**src/rtl/vga_timing_gen.sv**
```systemverilog
// vga_timing_gen: parametrised VGA/SVGA timing generator.
// Owns the horizontal/vertical counters and a frame counter, and drives
// registered sync, blank and position outputs one clock behind the counters.
// pix_en gates counter advance so divided pixel rates can share a fast clock.
// Optional build macro: VGA_TIMING_LINE_MATCH_EN adds match_line/line_match,
// a registered pulse one clock after next_row on a programmable line.
module vga_timing_gen #(
    parameter int unsigned WIDTH  = 800,
    parameter int unsigned HEIGHT = 600,
    parameter int unsigned HFRONT = 24,
    parameter int unsigned HSYNC  = 72,
    parameter int unsigned HBACK  = 128,
    parameter int unsigned VFRONT = 1,
    parameter int unsigned VSYNC  = 2,
    parameter int unsigned VBACK  = 22,
    parameter logic        HPOL   = 1'b1,
    parameter logic        VPOL   = 1'b1,
    parameter int unsigned CW     = 11,
    parameter int unsigned FCW    = 8
) (
    input  logic           clk,
    input  logic           reset,
    input  logic           pix_en,
    output logic           hsync,
    output logic           vsync,
    output logic           blank,
    output logic           hblank,
    output logic [CW-1:0]  x_pos,
    output logic [CW-1:0]  y_pos,
    output logic           next_row,
    output logic           next_frame,
    output logic [FCW-1:0] frame_count
`ifdef VGA_TIMING_LINE_MATCH_EN
    ,
    input  logic [CW-1:0]  match_line,
    output logic           line_match
`endif
);

    localparam int unsigned HTOTAL = WIDTH + HFRONT + HSYNC + HBACK;
    localparam int unsigned VTOTAL = HEIGHT + VFRONT + VSYNC + VBACK;

    // Counter widths must hold every count value of both axes.
    if (((64'd1 << CW) < 64'(HTOTAL)) || ((64'd1 << CW) < 64'(VTOTAL))) begin : g_cw_check
        $error("vga_timing_gen: CW too small for HTOTAL/VTOTAL");
    end

    // Decode boundaries, pre-sized to the counter width.
    localparam logic [CW-1:0] H_ACT_END = CW'(WIDTH);
    localparam logic [CW-1:0] H_ROW_END = CW'(WIDTH - 1);
    localparam logic [CW-1:0] HS_START  = CW'(WIDTH + HFRONT);
    localparam logic [CW-1:0] HS_END    = CW'(WIDTH + HFRONT + HSYNC);
    localparam logic [CW-1:0] H_LAST    = CW'(HTOTAL - 1);
    localparam logic [CW-1:0] V_ACT_END = CW'(HEIGHT);
    localparam logic [CW-1:0] VS_START  = CW'(HEIGHT + VFRONT);
    localparam logic [CW-1:0] VS_END    = CW'(HEIGHT + VFRONT + VSYNC);
    localparam logic [CW-1:0] V_LAST    = CW'(VTOTAL - 1);

    logic [CW-1:0] h;
    logic [CW-1:0] v;
    logic          h_wrap;
    logic          v_wrap;
    logic          hs_act;
    logic          vs_act;
    logic          hb;
    logic          vb;

    // Wrap conditions shared by the counters and the strobes.
    always_comb begin
        h_wrap = (h == H_LAST);
        v_wrap = (v == V_LAST);
    end

    // Horizontal/vertical/frame counters, advanced only on pix_en.
    always_ff @(posedge clk or posedge reset) begin
        if (reset) begin
            h           <= '0;
            v           <= '0;
            frame_count <= '0;
        end else if (pix_en) begin
            if (h_wrap) begin
                h <= '0;
                if (v_wrap) begin
                    v           <= '0;
                    frame_count <= frame_count + FCW'(1);
                end else begin
                    v <= v + CW'(1);
                end
            end else begin
                h <= h + CW'(1);
            end
        end
    end

    // Sync and blank regions decoded from the current counters.
    always_comb begin
        hs_act = (h >= HS_START) && (h < HS_END);
        vs_act = (v >= VS_START) && (v < VS_END);
        hb     = (h >= H_ACT_END);
        vb     = (v >= V_ACT_END);
    end

    // Output register: updates every clock so it tracks held counters too.
    always_ff @(posedge clk or posedge reset) begin
        if (reset) begin
            hsync  <= ~HPOL;
            vsync  <= ~VPOL;
            blank  <= 1'b1;
            hblank <= 1'b0;
            x_pos  <= '0;
            y_pos  <= '0;
        end else begin
            hsync  <= hs_act ? HPOL : ~HPOL;
            vsync  <= vs_act ? VPOL : ~VPOL;
            blank  <= hb | vb;
            hblank <= hb;
            x_pos  <= (hb | vb) ? '0 : h;
            y_pos  <= vb ? '0 : v;
        end
    end

    // Zero-latency strobes for downstream row/frame sequencing.
    always_comb begin
        next_row   = pix_en && (h == H_ROW_END);
        next_frame = pix_en && h_wrap && v_wrap;
    end

`ifdef VGA_TIMING_LINE_MATCH_EN
    // Line-match pulse one clock after next_row on the selected line;
    // lines beyond VTOTAL-1 are never reached by v, so they never fire.
    always_ff @(posedge clk or posedge reset) begin
        if (reset) begin
            line_match <= 1'b0;
        end else begin
            line_match <= pix_en && (h == H_ROW_END) && (v == match_line);
        end
    end
`endif

endmodule
```
**config.mk**
```make
export PLATFORM = asap7
export DESIGN_NAME = vga_timing_gen
export DESIGN_NICKNAME = d
export VERILOG_FILES = /design/src/rtl/vga_timing_gen.sv
export SDC_FILE = /design/constraint.sdc
export NUM_CORES = 1
export LEC_CHECK = 0
export ABC_AREA = 0
export BUFFER_PORTS_ARGS = -buffer_cell BUFx2_ASAP7_75t_R
export CAP_MARGIN = 10
export CORE_MARGIN = 1
export CORE_UTILIZATION = 61
export CORNER = BC
export DETAILED_ROUTE_END_ITERATION = 10
export PLACE_DENSITY = 0.85
export RECOVER_POWER = 25
export SYNTH_ARGS = -nofsm -noshare
export SYNTH_HDL_FRONTEND = slang
export SYNTH_SLANG_ARGS = --single-unit
```
**constraint.sdc**
```tcl
# times in ps, capacitances in fF
create_clock -name clk -period 640 [get_ports clk]
set_clock_uncertainty 20 [all_clocks]
set_input_delay 128 -clock clk [delete_from_list [all_inputs] [get_ports clk]]
set_output_delay 128 -clock clk [all_outputs]
set_load 1 [all_outputs]
```
After elaboration in Yosys (flattened, before gate mapping)
Cells that the tools add are included. W data, S select, Z words.

Input port bits: 3. Output and inout port bits: 36. Register bits after elaboration: 56.

Bitwise gates (word level): 1. $lt $le $gt $ge: 6. $add $sub $neg: 3. Reduce and logical (&&, ||, !) cells: 7. Mux-type cells: 6. Equal/unequal tests: 3.

Operators with widths (number): $ge A11 B10 Y1 const B (4); $mux W11 (4); $eq A11 B10 Y1 const B (3); $add A11 B1 Y11 const B (2); $lt A11 B10 Y1 const B (2); $add A8 B1 Y8 const B (1); $logic_and A1 B1 Y1 (5); $reduce_and A3 Y1 (1); $mux W1 (2); $reduce_and A2 Y1 (1); $or A1 B1 Y1 (1).

Longest topological paths before layout
Gate-level depths: netlist (run 1).

Depth in word-level cells: 3. Depth in mapped cells: 8. Mapped depth without buffers: 5.

Worst setup path after synthesis (run 1)
No wires, ideal clock.

Path type: input to output. From: in pix_en. To: out next_row. Buffers on the path: 0. Setup slack: 255.2 ps. Stages: 5. Arrival: 236.8 ps. Data required time: 492.0 ps. Path through: INVx1 > OR3x1 > OR3x1 > INVx1 > AND5x1.

Cells in the longest elaborated chain, start to end: 1.

Ends and longest elaborated chain: from (decl) (line 23) `input logic pix_en,`; $logic_and A1 B1 Y1 (line 124) `next_row = pix_en && (h == H_ROW_END);`; to (decl) (line 30) `output logic next_row,`.

Every way passes these cells.

Final worst setup path (run 1)
Ends and elaborated chain as after synthesis.

==> impl_metrics.tcl, run 1 <==
set metrics [dict create \
    antenna_cells 0 \
    end_kind "output port" \
    wl_m4_um 62 \
    start_util_pct 64.58 \
    first_pass_iters 3 \
    cts.sinks 54 \
    cts_tree "done" \
    dpl.cell_count 358 \
    slew_headroom_pct 47.93 \
    worstSetupPathType "input pin to output port" \
    slowest_stage "AND5x1" \
    avgViaCountPerCell 5.522 \
    power.density_nw_per_um2 6645 \
    final_hold_viol_count 0 \
    m2_length_um 153 \
    grt_max_degree 55 \
    yosysSeqAreaShare_pct 57.52 \
    finalWirelength_um 467 \
    finalCritPeriodShare_pct 65.34 \
    drt_iter0_drc 27 \
    grt_pass1_wl_um 801 \
    period_needed_ps 418.2 \
    synth_area_um2 35.59 \
    timing.fmax_mhz 2391 \
    postCtsResizedCells 0 \
    core_um2 55.11 \
    clockBufferDepth 2 \
    ys.warnings.count 1 \
    maxSlewViolCount 0 \
    num_rows 27 \
    critPathMaxFanout 4 \
    cts_max_level 2 \
    syn_avg_cell_area_um2 0.1603 \
    cp.arrival_ps 270 \
    cts_setup_buffers 0 \
    place_hpwl_um 344.8 \
    drive_gt1_share_pct 26.28 \
    grt_usage_pct 6.832 \
    routedWlPerCell_um 1.276 \
    vias 2021 \
    critPathRequiredTime_ps 492 \
    dieArea_um2 92.89 \
    fin_nets 314 \
    gp_congestion 0.5253 \
    areaGrowthSynthToFinish_pct 18.35 \
    die_x_um 9.638 \
    p_leak_uw 0.01841 \
    cts_buffers 5 \
    setup_viol_count_final 0 \
    grt.overflow.total 0 \
    wl_m3_um 234 \
    grt_pass1_vias 1838 \
    drc 0 \
    synth_top_area_share_pct 57.52 \
    clk_latency_ps 43 \
    slowest_delay_ps 30 \
    ctsHoldBuffers 0 \
    ys_seq_elements 54 \
    postSynthCellCount 222 \
    drt.antenna.violating_nets 0 \
    synth_top_cell_by_area "DFFASRHQNx1" \
    crit_chain "BUFx2 -> INVx1 -> OR3x1 -> OR3x1 -> INVx1 -> AND5x1 -> BUFx2" \
    yosys-top-cells-area "DFFASRHQNx1, NOR2x1, INVx1, XOR2x2, OR3x1" \
    layoutNonFillerInstCount 366 \
    startpoint_type "input pin" \
    ys_types 25 \
    dieHeight_um 9.638 \
    hp-class "register to register" \
    io_buffers 36 \
    status "completed" \
    clk_pin_slew_ps 34 \
    rsz0062_at_grt "no" \
    tightest_slew_ps 166.6 \
    critPathTopFamily "simple AND/OR/NAND/NOR gates" \
    root_buffer "BUFx2" \
    peakVddDrop_mv 1.904 \
    crit_buf_inv 4 \
    maxCapViolCount 0 \
    tns_ps 0 \
    io_pins 39 \
]
==> worst paths after layout <==
| path | startpoint | to | slack, ps | depth (start not counted) |
|---|---|---|---|---|
| min reg2reg | h[10] | h[10] | 21 | 1 |
| min | h[10] | h[10] | 21 | 1 |
| max reg2reg | h[5] | frame_count[7] | 323 | 5 |
| min in group asynchronous | reset | x_pos[8] | 114 | 3 |
| max | pix_en | next_row | 222 | 7 |
| max in group asynchronous | reset | blank | 430 | 3 |
==> logic make-up (layout without fill, tap and decap cells) <==
logic type / count (synthesis) / in the layout / synth area share, %
AOI/OAI and AO/OA: 15 / 15 / 4.588
DFF: 54 / 54 / 57.52
xor gates and xnor gates: 21 / 21 / 9.586
and+or+nand+nor: 77 / 77 / 19.99
other: 2 / 56 / 0.2458
buffers and inverters: 53 / 89 / 8.070
==> per-stage QoR <==
step	utilization, %	instance area (µm²)	setup WS (ps)	total power, µW	hold slack (ps)
after floorplan	-	37.95	255.2	211.7	19.73
after global placement	74.92	41.29	223.4	213.0	20.92
after detailed placement	74.92	41.29	222.4	214.8	21.58
after CTS	76.46	42.14	222.4	279.7	21.31
after global routing	76.43	42.12	217.4	287.5	22.79
final	76.43	42.12	221.8	279.9	21.50
==> worst register-to-register path: cells and delay by family, from the launching register on <==
family	cells	stage delay [ps]
XOR/XNOR	1	22
flip-flops	1	69
AND/OR/NAND/NOR	4	193
==> cells in the mapped netlist <==
cell type / count
AND2x2: 6
AND3x1: 4
AND5x1: 1
AO21x1: 3
AOI21x1: 1
BUFx2: 5
BUFx6f: 4
DFFASRHQNx1: 54
INVx1: 44
NAND2x1: 4
NAND3x1: 1
NOR2x1: 26
NOR3x1: 1
OA211x2: 2
OA21x2: 2
OAI21x1: 7
OR2x2: 9
OR3x1: 15
OR4x1: 6
OR5x1: 4
TIEHIx1: 1
TIELOx1: 1
XNOR2x1: 3
XNOR2x2: 8
XOR2x2: 10
==> sequential cells by signal, summed over array words and instances (netlist names) <==
signal and flops:
h 11, v 11, x_pos 10, y_pos 10
frame_count 8, blank 1, hblank 1, hsync 1
vsync 1
==> layer usage <==
| metal | global-route usage [%] | share of wire (%) |
|---|---|---|
| M3 | 13.37 | 50 |
| M7 | 0 | 0 |
| M4 | 3.489 | 13 |
| M2 | 14.30 | 33 |
| M6 | 0 | 0 |
| M5 | 2.602 | 3.2 |
==> area by class of cell <==
cell class | instances | area, µm²
clock buffers | 8 | 0.8456
fillers | 276 | 12.99
tie cells | 56 | 2.449
inverters | 44 | 1.925
multi-input cells | 113 | 12.16
flip-flops and latches | 54 | 20.47
well taps | 54 | 1.575
repair buffers | 37 | 2.697
==> power breakdown <==
part	total, µW	internal (µW)	switching (µW)	leakage (µW)
Clock	67.9	30.3	37.5	0.000641
Combinational	60.1	34.4	25.7	0.0117
Sequential	152	122	30.2	0.00606
Total	280	186	93.4	0.0184
==> placed cells by master, fill, tap and decap left out, drive strengths merged <==
master,instances
AND2,6
AND3,4
AND5,1
AO21,3
AOI21,1
BUF,45
DFFASRHQN,54
INV,44
NAND2,4
NAND3,1
NOR2,26
NOR3,1
OA21,2
OA211,2
OAI21,7
OR2,9
OR3,15
OR4,6
OR5,4
TIEHI,54
TIELO,2
XNOR2,11
XOR2,10
Note: power is estimated with default switching activity, not from simulation.
==> run 2: changes to the inputs <==
CORE_UTILIZATION = 57   (was 61)
PLACE_DENSITY = 0.81   (was 0.85)
clock period = 426 ps   (was 640 ps; I/O delays follow)
==> impl_metrics.tcl, run 2 (synthesis gave the netlist of run 1 again) <==
set metrics [dict create \
    status "completed" \
    avgViaCountPerCell 5.274 \
    drive_gt1_share_pct 26.28 \
    setup_viol_count_final 0 \
    maxSlewViolCount 0 \
    wl_m3_um 223 \
    core_um2 59.19 \
    period_needed_ps 340.9 \
    worstSetupPathType "register to output port" \
    hp-class "register to register" \
    first_pass_iters 2 \
    io_pins 39 \
    critPathMaxFanout 4 \
    grt_usage_pct 6.096 \
    maxCapViolCount 0 \
    final_cell_mix "DFFASRHQNx1, TIEHIx1, INVx1" \
    tightest_slew_ps 120.2 \
    tns_ps 0 \
    placed_area_um2 41.35 \
    grt_pass1_vias 1834 \
    design_area_um2 42.18 \
    reg2regPathDepth 5 \
    power.density_nw_per_um2 9921 \
    antenna_cells 0 \
    cts_tree "done" \
    cts.sinks 54 \
    peakVddDrop_mv 3.033 \
    largestRegisters "h: 11 flops, v: 11 flops" \
    end_kind "output port" \
    fin_nets 314 \
    die_x_um 9.901 \
    finalWirelength_um 451 \
    grt.overflow.total 0 \
    slew_headroom_pct 62.44 \
    start_util_pct 60.12 \
    layoutNonFillerInstCount 368 \
    clk_latency_ps 41 \
    routedWlPerCell_um 1.226 \
    rsz0062_at_grt "no" \
    io_buffers 36 \
    clockBufferDepth 2 \
    fin_util_pct 71.26 \
    clk_pin_slew_ps 31 \
    cts_buffers 5 \
    dpl.cell_count 360 \
    num_rows 28 \
    cp.arrival_ps 236 \
    place_hpwl_um 349.6 \
    dieHeight_um 9.901 \
    postCtsResizedCells 0 \
    grt_max_degree 36 \
    timing.fmax_mhz 2933 \
    startpoint_type "register" \
    wl_m4_um 47 \
    dieArea_um2 98.03 \
    grt_pass1_wl_um 792 \
    areaGrowthSynthToFinish_pct 18.52 \
    critPathRequiredTime_ps 321 \
    cts_max_level 2 \
    hold-path-cell-count 1 \
    final_hold_viol_count 0 \
    ctsHoldBuffers 0 \
    drt_iter0_drc 25 \
    cts_setup_buffers 0 \
    drt.antenna.violating_nets 0 \
    p_leak_uw 0.01841 \
    m2_length_um 164 \
    finalCritPeriodShare_pct 80.03 \
    vias 1941 \
    gp_congestion 0.5192 \
    drc 0 \
    root_buffer "BUFx2" \
]
[run 2: cell counts in the layout (fill, tap and decap cells not counted)]
No cell type changed its count.
[run 2: worst max-delay path, cell delays in order (launching register included)]
cell	delay, ps
DFFASRHQNx1	57
OR2x2	22
OR3x1	28
OR3x1	30
INVx1	13
AND5x1	30
BUFx2	14
[run 2: worst paths after layout]
path	start	endpoint	slack [ps]
hold / removal	h[10]	h[10]	21
min in group asynchronous	reset	x_pos[4]	46
hold reg to reg	h[10]	h[10]	21
setup reg to reg	h[5]	frame_count[7]	116
max in group asynchronous	reset	v[0]	245
setup / recovery	h[1]	next_row	85
[run 2: metal layers]
layer	up-vias	track usage (%)	share of wire (%)
M1	794	-	-
M2	1042	13.04	36
M3	86	12.36	49
M4	19	2.811	10
M5	0	1.766	3.1
M6	0	0	0
M7	-	0	0
[run 2: cell type report]
class                           instances  area, µm²
Fill cell                             311      17.01
Tie cell                               56      2.449
Clock buffer                            8     0.8456
Sequential cell                        54      20.47
Timing Repair Buffer                   37      2.697
Multi-Input combinational cell        113      12.16
Tap cell                               56      1.633
Inverter                               44      1.925
[run 2: report_power, final]
part           leakage [µW]  internal, µW  switching (µW)
Clock              0.000641          45.6            55.8
Combinational        0.0117          51.7            38.3
Sequential          0.00606           183            44.2
Total                0.0184           280             138
[run 2: through the flow]
stage	power, µW	hold WS [ps]	setup slack, ps
2_1_floorplan	318.0	19.73	126.8
3_3_place_gp	319.9	20.97	94.70
3_5_place_dp	322.3	21.72	92.07
4_1_cts	419.6	21.47	83.35
5_1_grt	431.6	22.05	76.66
6_report	418.5	21.01	85.09
==> run 3: changes to the inputs <==
clock period = 321 ps   (was 426 ps; I/O delays follow)
==> impl_metrics.tcl, run 3 (synthesis gave the netlist of run 1 again) <==
set metrics [dict create \
    grt_max_degree 40 \
    first_pass_iters 2 \
    final_cell_mix "DFFASRHQNx1, TIEHIx1, INVx1" \
    io_pins 39 \
    cts_max_level 2 \
    tightest_slew_ps 124.5 \
    startpoint_type "register" \
    drt.antenna.violating_nets 0 \
    clockBufferDepth 2 \
    avgViaCountPerCell 5.375 \
    drive_gt1_share_pct 27.44 \
    timing.fmax_mhz 3205 \
    finalWirelength_um 459 \
    setup_viol_count_final 0 \
    cp.arrival_ps 228 \
    postCtsResizedCells 0 \
    num_rows 28 \
    antenna_cells 0 \
    place_hpwl_um 358.9 \
    io_buffers 36 \
    peakVddDrop_mv 3.786 \
    worstSetupPathType "register to output port" \
    power.density_nw_per_um2 13420 \
    routedWlPerCell_um 1.231 \
    maxCapViolCount 0 \
    status "completed" \
    core_um2 59.19 \
    clk_latency_ps 42 \
    cts.sinks 54 \
    fin_util_pct 72.12 \
    power_uw 572.9 \
    dieArea_um2 98.03 \
    period_needed_ps 312.1 \
    largestRegisters "h: 11 flops, v: 11 flops" \
    r2r_setup_slack_ps 46 \
    critPathRequiredTime_ps 237 \
    gp_congestion 0.5277 \
    setup_ws_ps 8.943 \
    placed_area_um2 41.70 \
    grt_usage_pct 6.073 \
    cts_tree "done" \
    areaGrowthSynthToFinish_pct 19.95 \
    p_leak_uw 0.01893 \
    dpl_worst_slack_ps 29.89 \
    design_area_um2 42.69 \
    drt_iter0_drc 27 \
    ctsHoldBuffers 0 \
    vias 2005 \
    slew_headroom_pct 61.10 \
    rsz0062_at_grt "no" \
    critPathMaxFanout 4 \
    fillers 301 \
    fin_nets 320 \
    cts_buffers 5 \
    maxSlewViolCount 0 \
    tns_ps 0 \
    final_hold_viol_count 0 \
    root_buffer "BUFx2" \
    dieHeight_um 9.901 \
    finalCritPeriodShare_pct 97.21 \
    die_x_um 9.901 \
    start_util_pct 60.12 \
    clk_pin_slew_ps 33 \
    hp-class "input pin to register" \
    grt_pass1_vias 1927 \
    end_kind "output port" \
    grt.overflow.total 0 \
    drc 0 \
    grt_pass1_wl_um 789 \
]
-- run 3: cell types whose count changed in the layout (fill, tap and decap cells not counted), sizes merged --
cell	change
BUF	+5
-- run 3: final timing paths --
check | startpoint | end | cells after the start
max | h[2] | next_row | 6
max in group asynchronous | reset | frame_count[0] | 3
min reg2reg | h[10] | h[10] | 1
max reg2reg | h[3] | v[10] | 6
min | pix_en | h[0] | 2
min in group asynchronous | reset | x_pos[9] | 2
-- run 3: layout make-up --
type | instances | area (µm²) | area share [%]
tap | 56 | 1.633 | 3.825
clock buffer | 7 | 0.8311 | 1.947
sequential | 54 | 20.47 | 47.95
tie | 56 | 2.449 | 5.738
multi-input combinational | 113 | 12.16 | 28.48
inverter | 44 | 1.925 | 4.508
timing repair buffer | 43 | 3.222 | 7.548
-- run 3: stage by stage --
step	hold slack, ps	std cells
after floorplan	19.73	276
after global placement	20.80	364
after detailed placement	21.31	364
after CTS	16.83	372
after global routing	14.68	373
final	17.13	373
-- run 3: power breakdown --
part	leakage, µW	total (µW)	switching, µW	internal, µW
combinational	0.0122	149	68.4	80.7
clock	0.000674	137	73.1	63.7
sequential	0.00606	287	44.3	243
-- run 3: timing repair --
item,4_1_cts,5_1_grt
setup buffers,1,1
endpoints found under the setup margin,1,1
endpoints found under the hold margin,0,0
-- run 3: per-layer routing --
metal  vias up  GRT usage, %  routed length, µm
M1         803             -                  -
M4          20         2.604                 48
M2        1084         12.13                158
M6           0             0                  0
M3          98         12.81                238
M7           -             0                  0
M5           0         2.239                 13
-- run 3: critical path, cell delays in order (launching register included) --
cell and delay [ps]:
DFFASRHQNx1 48, OR2x2 20, OR3x1 28, OR3x1 30, INVx1 14, AND5x1 31, BUFx2 15
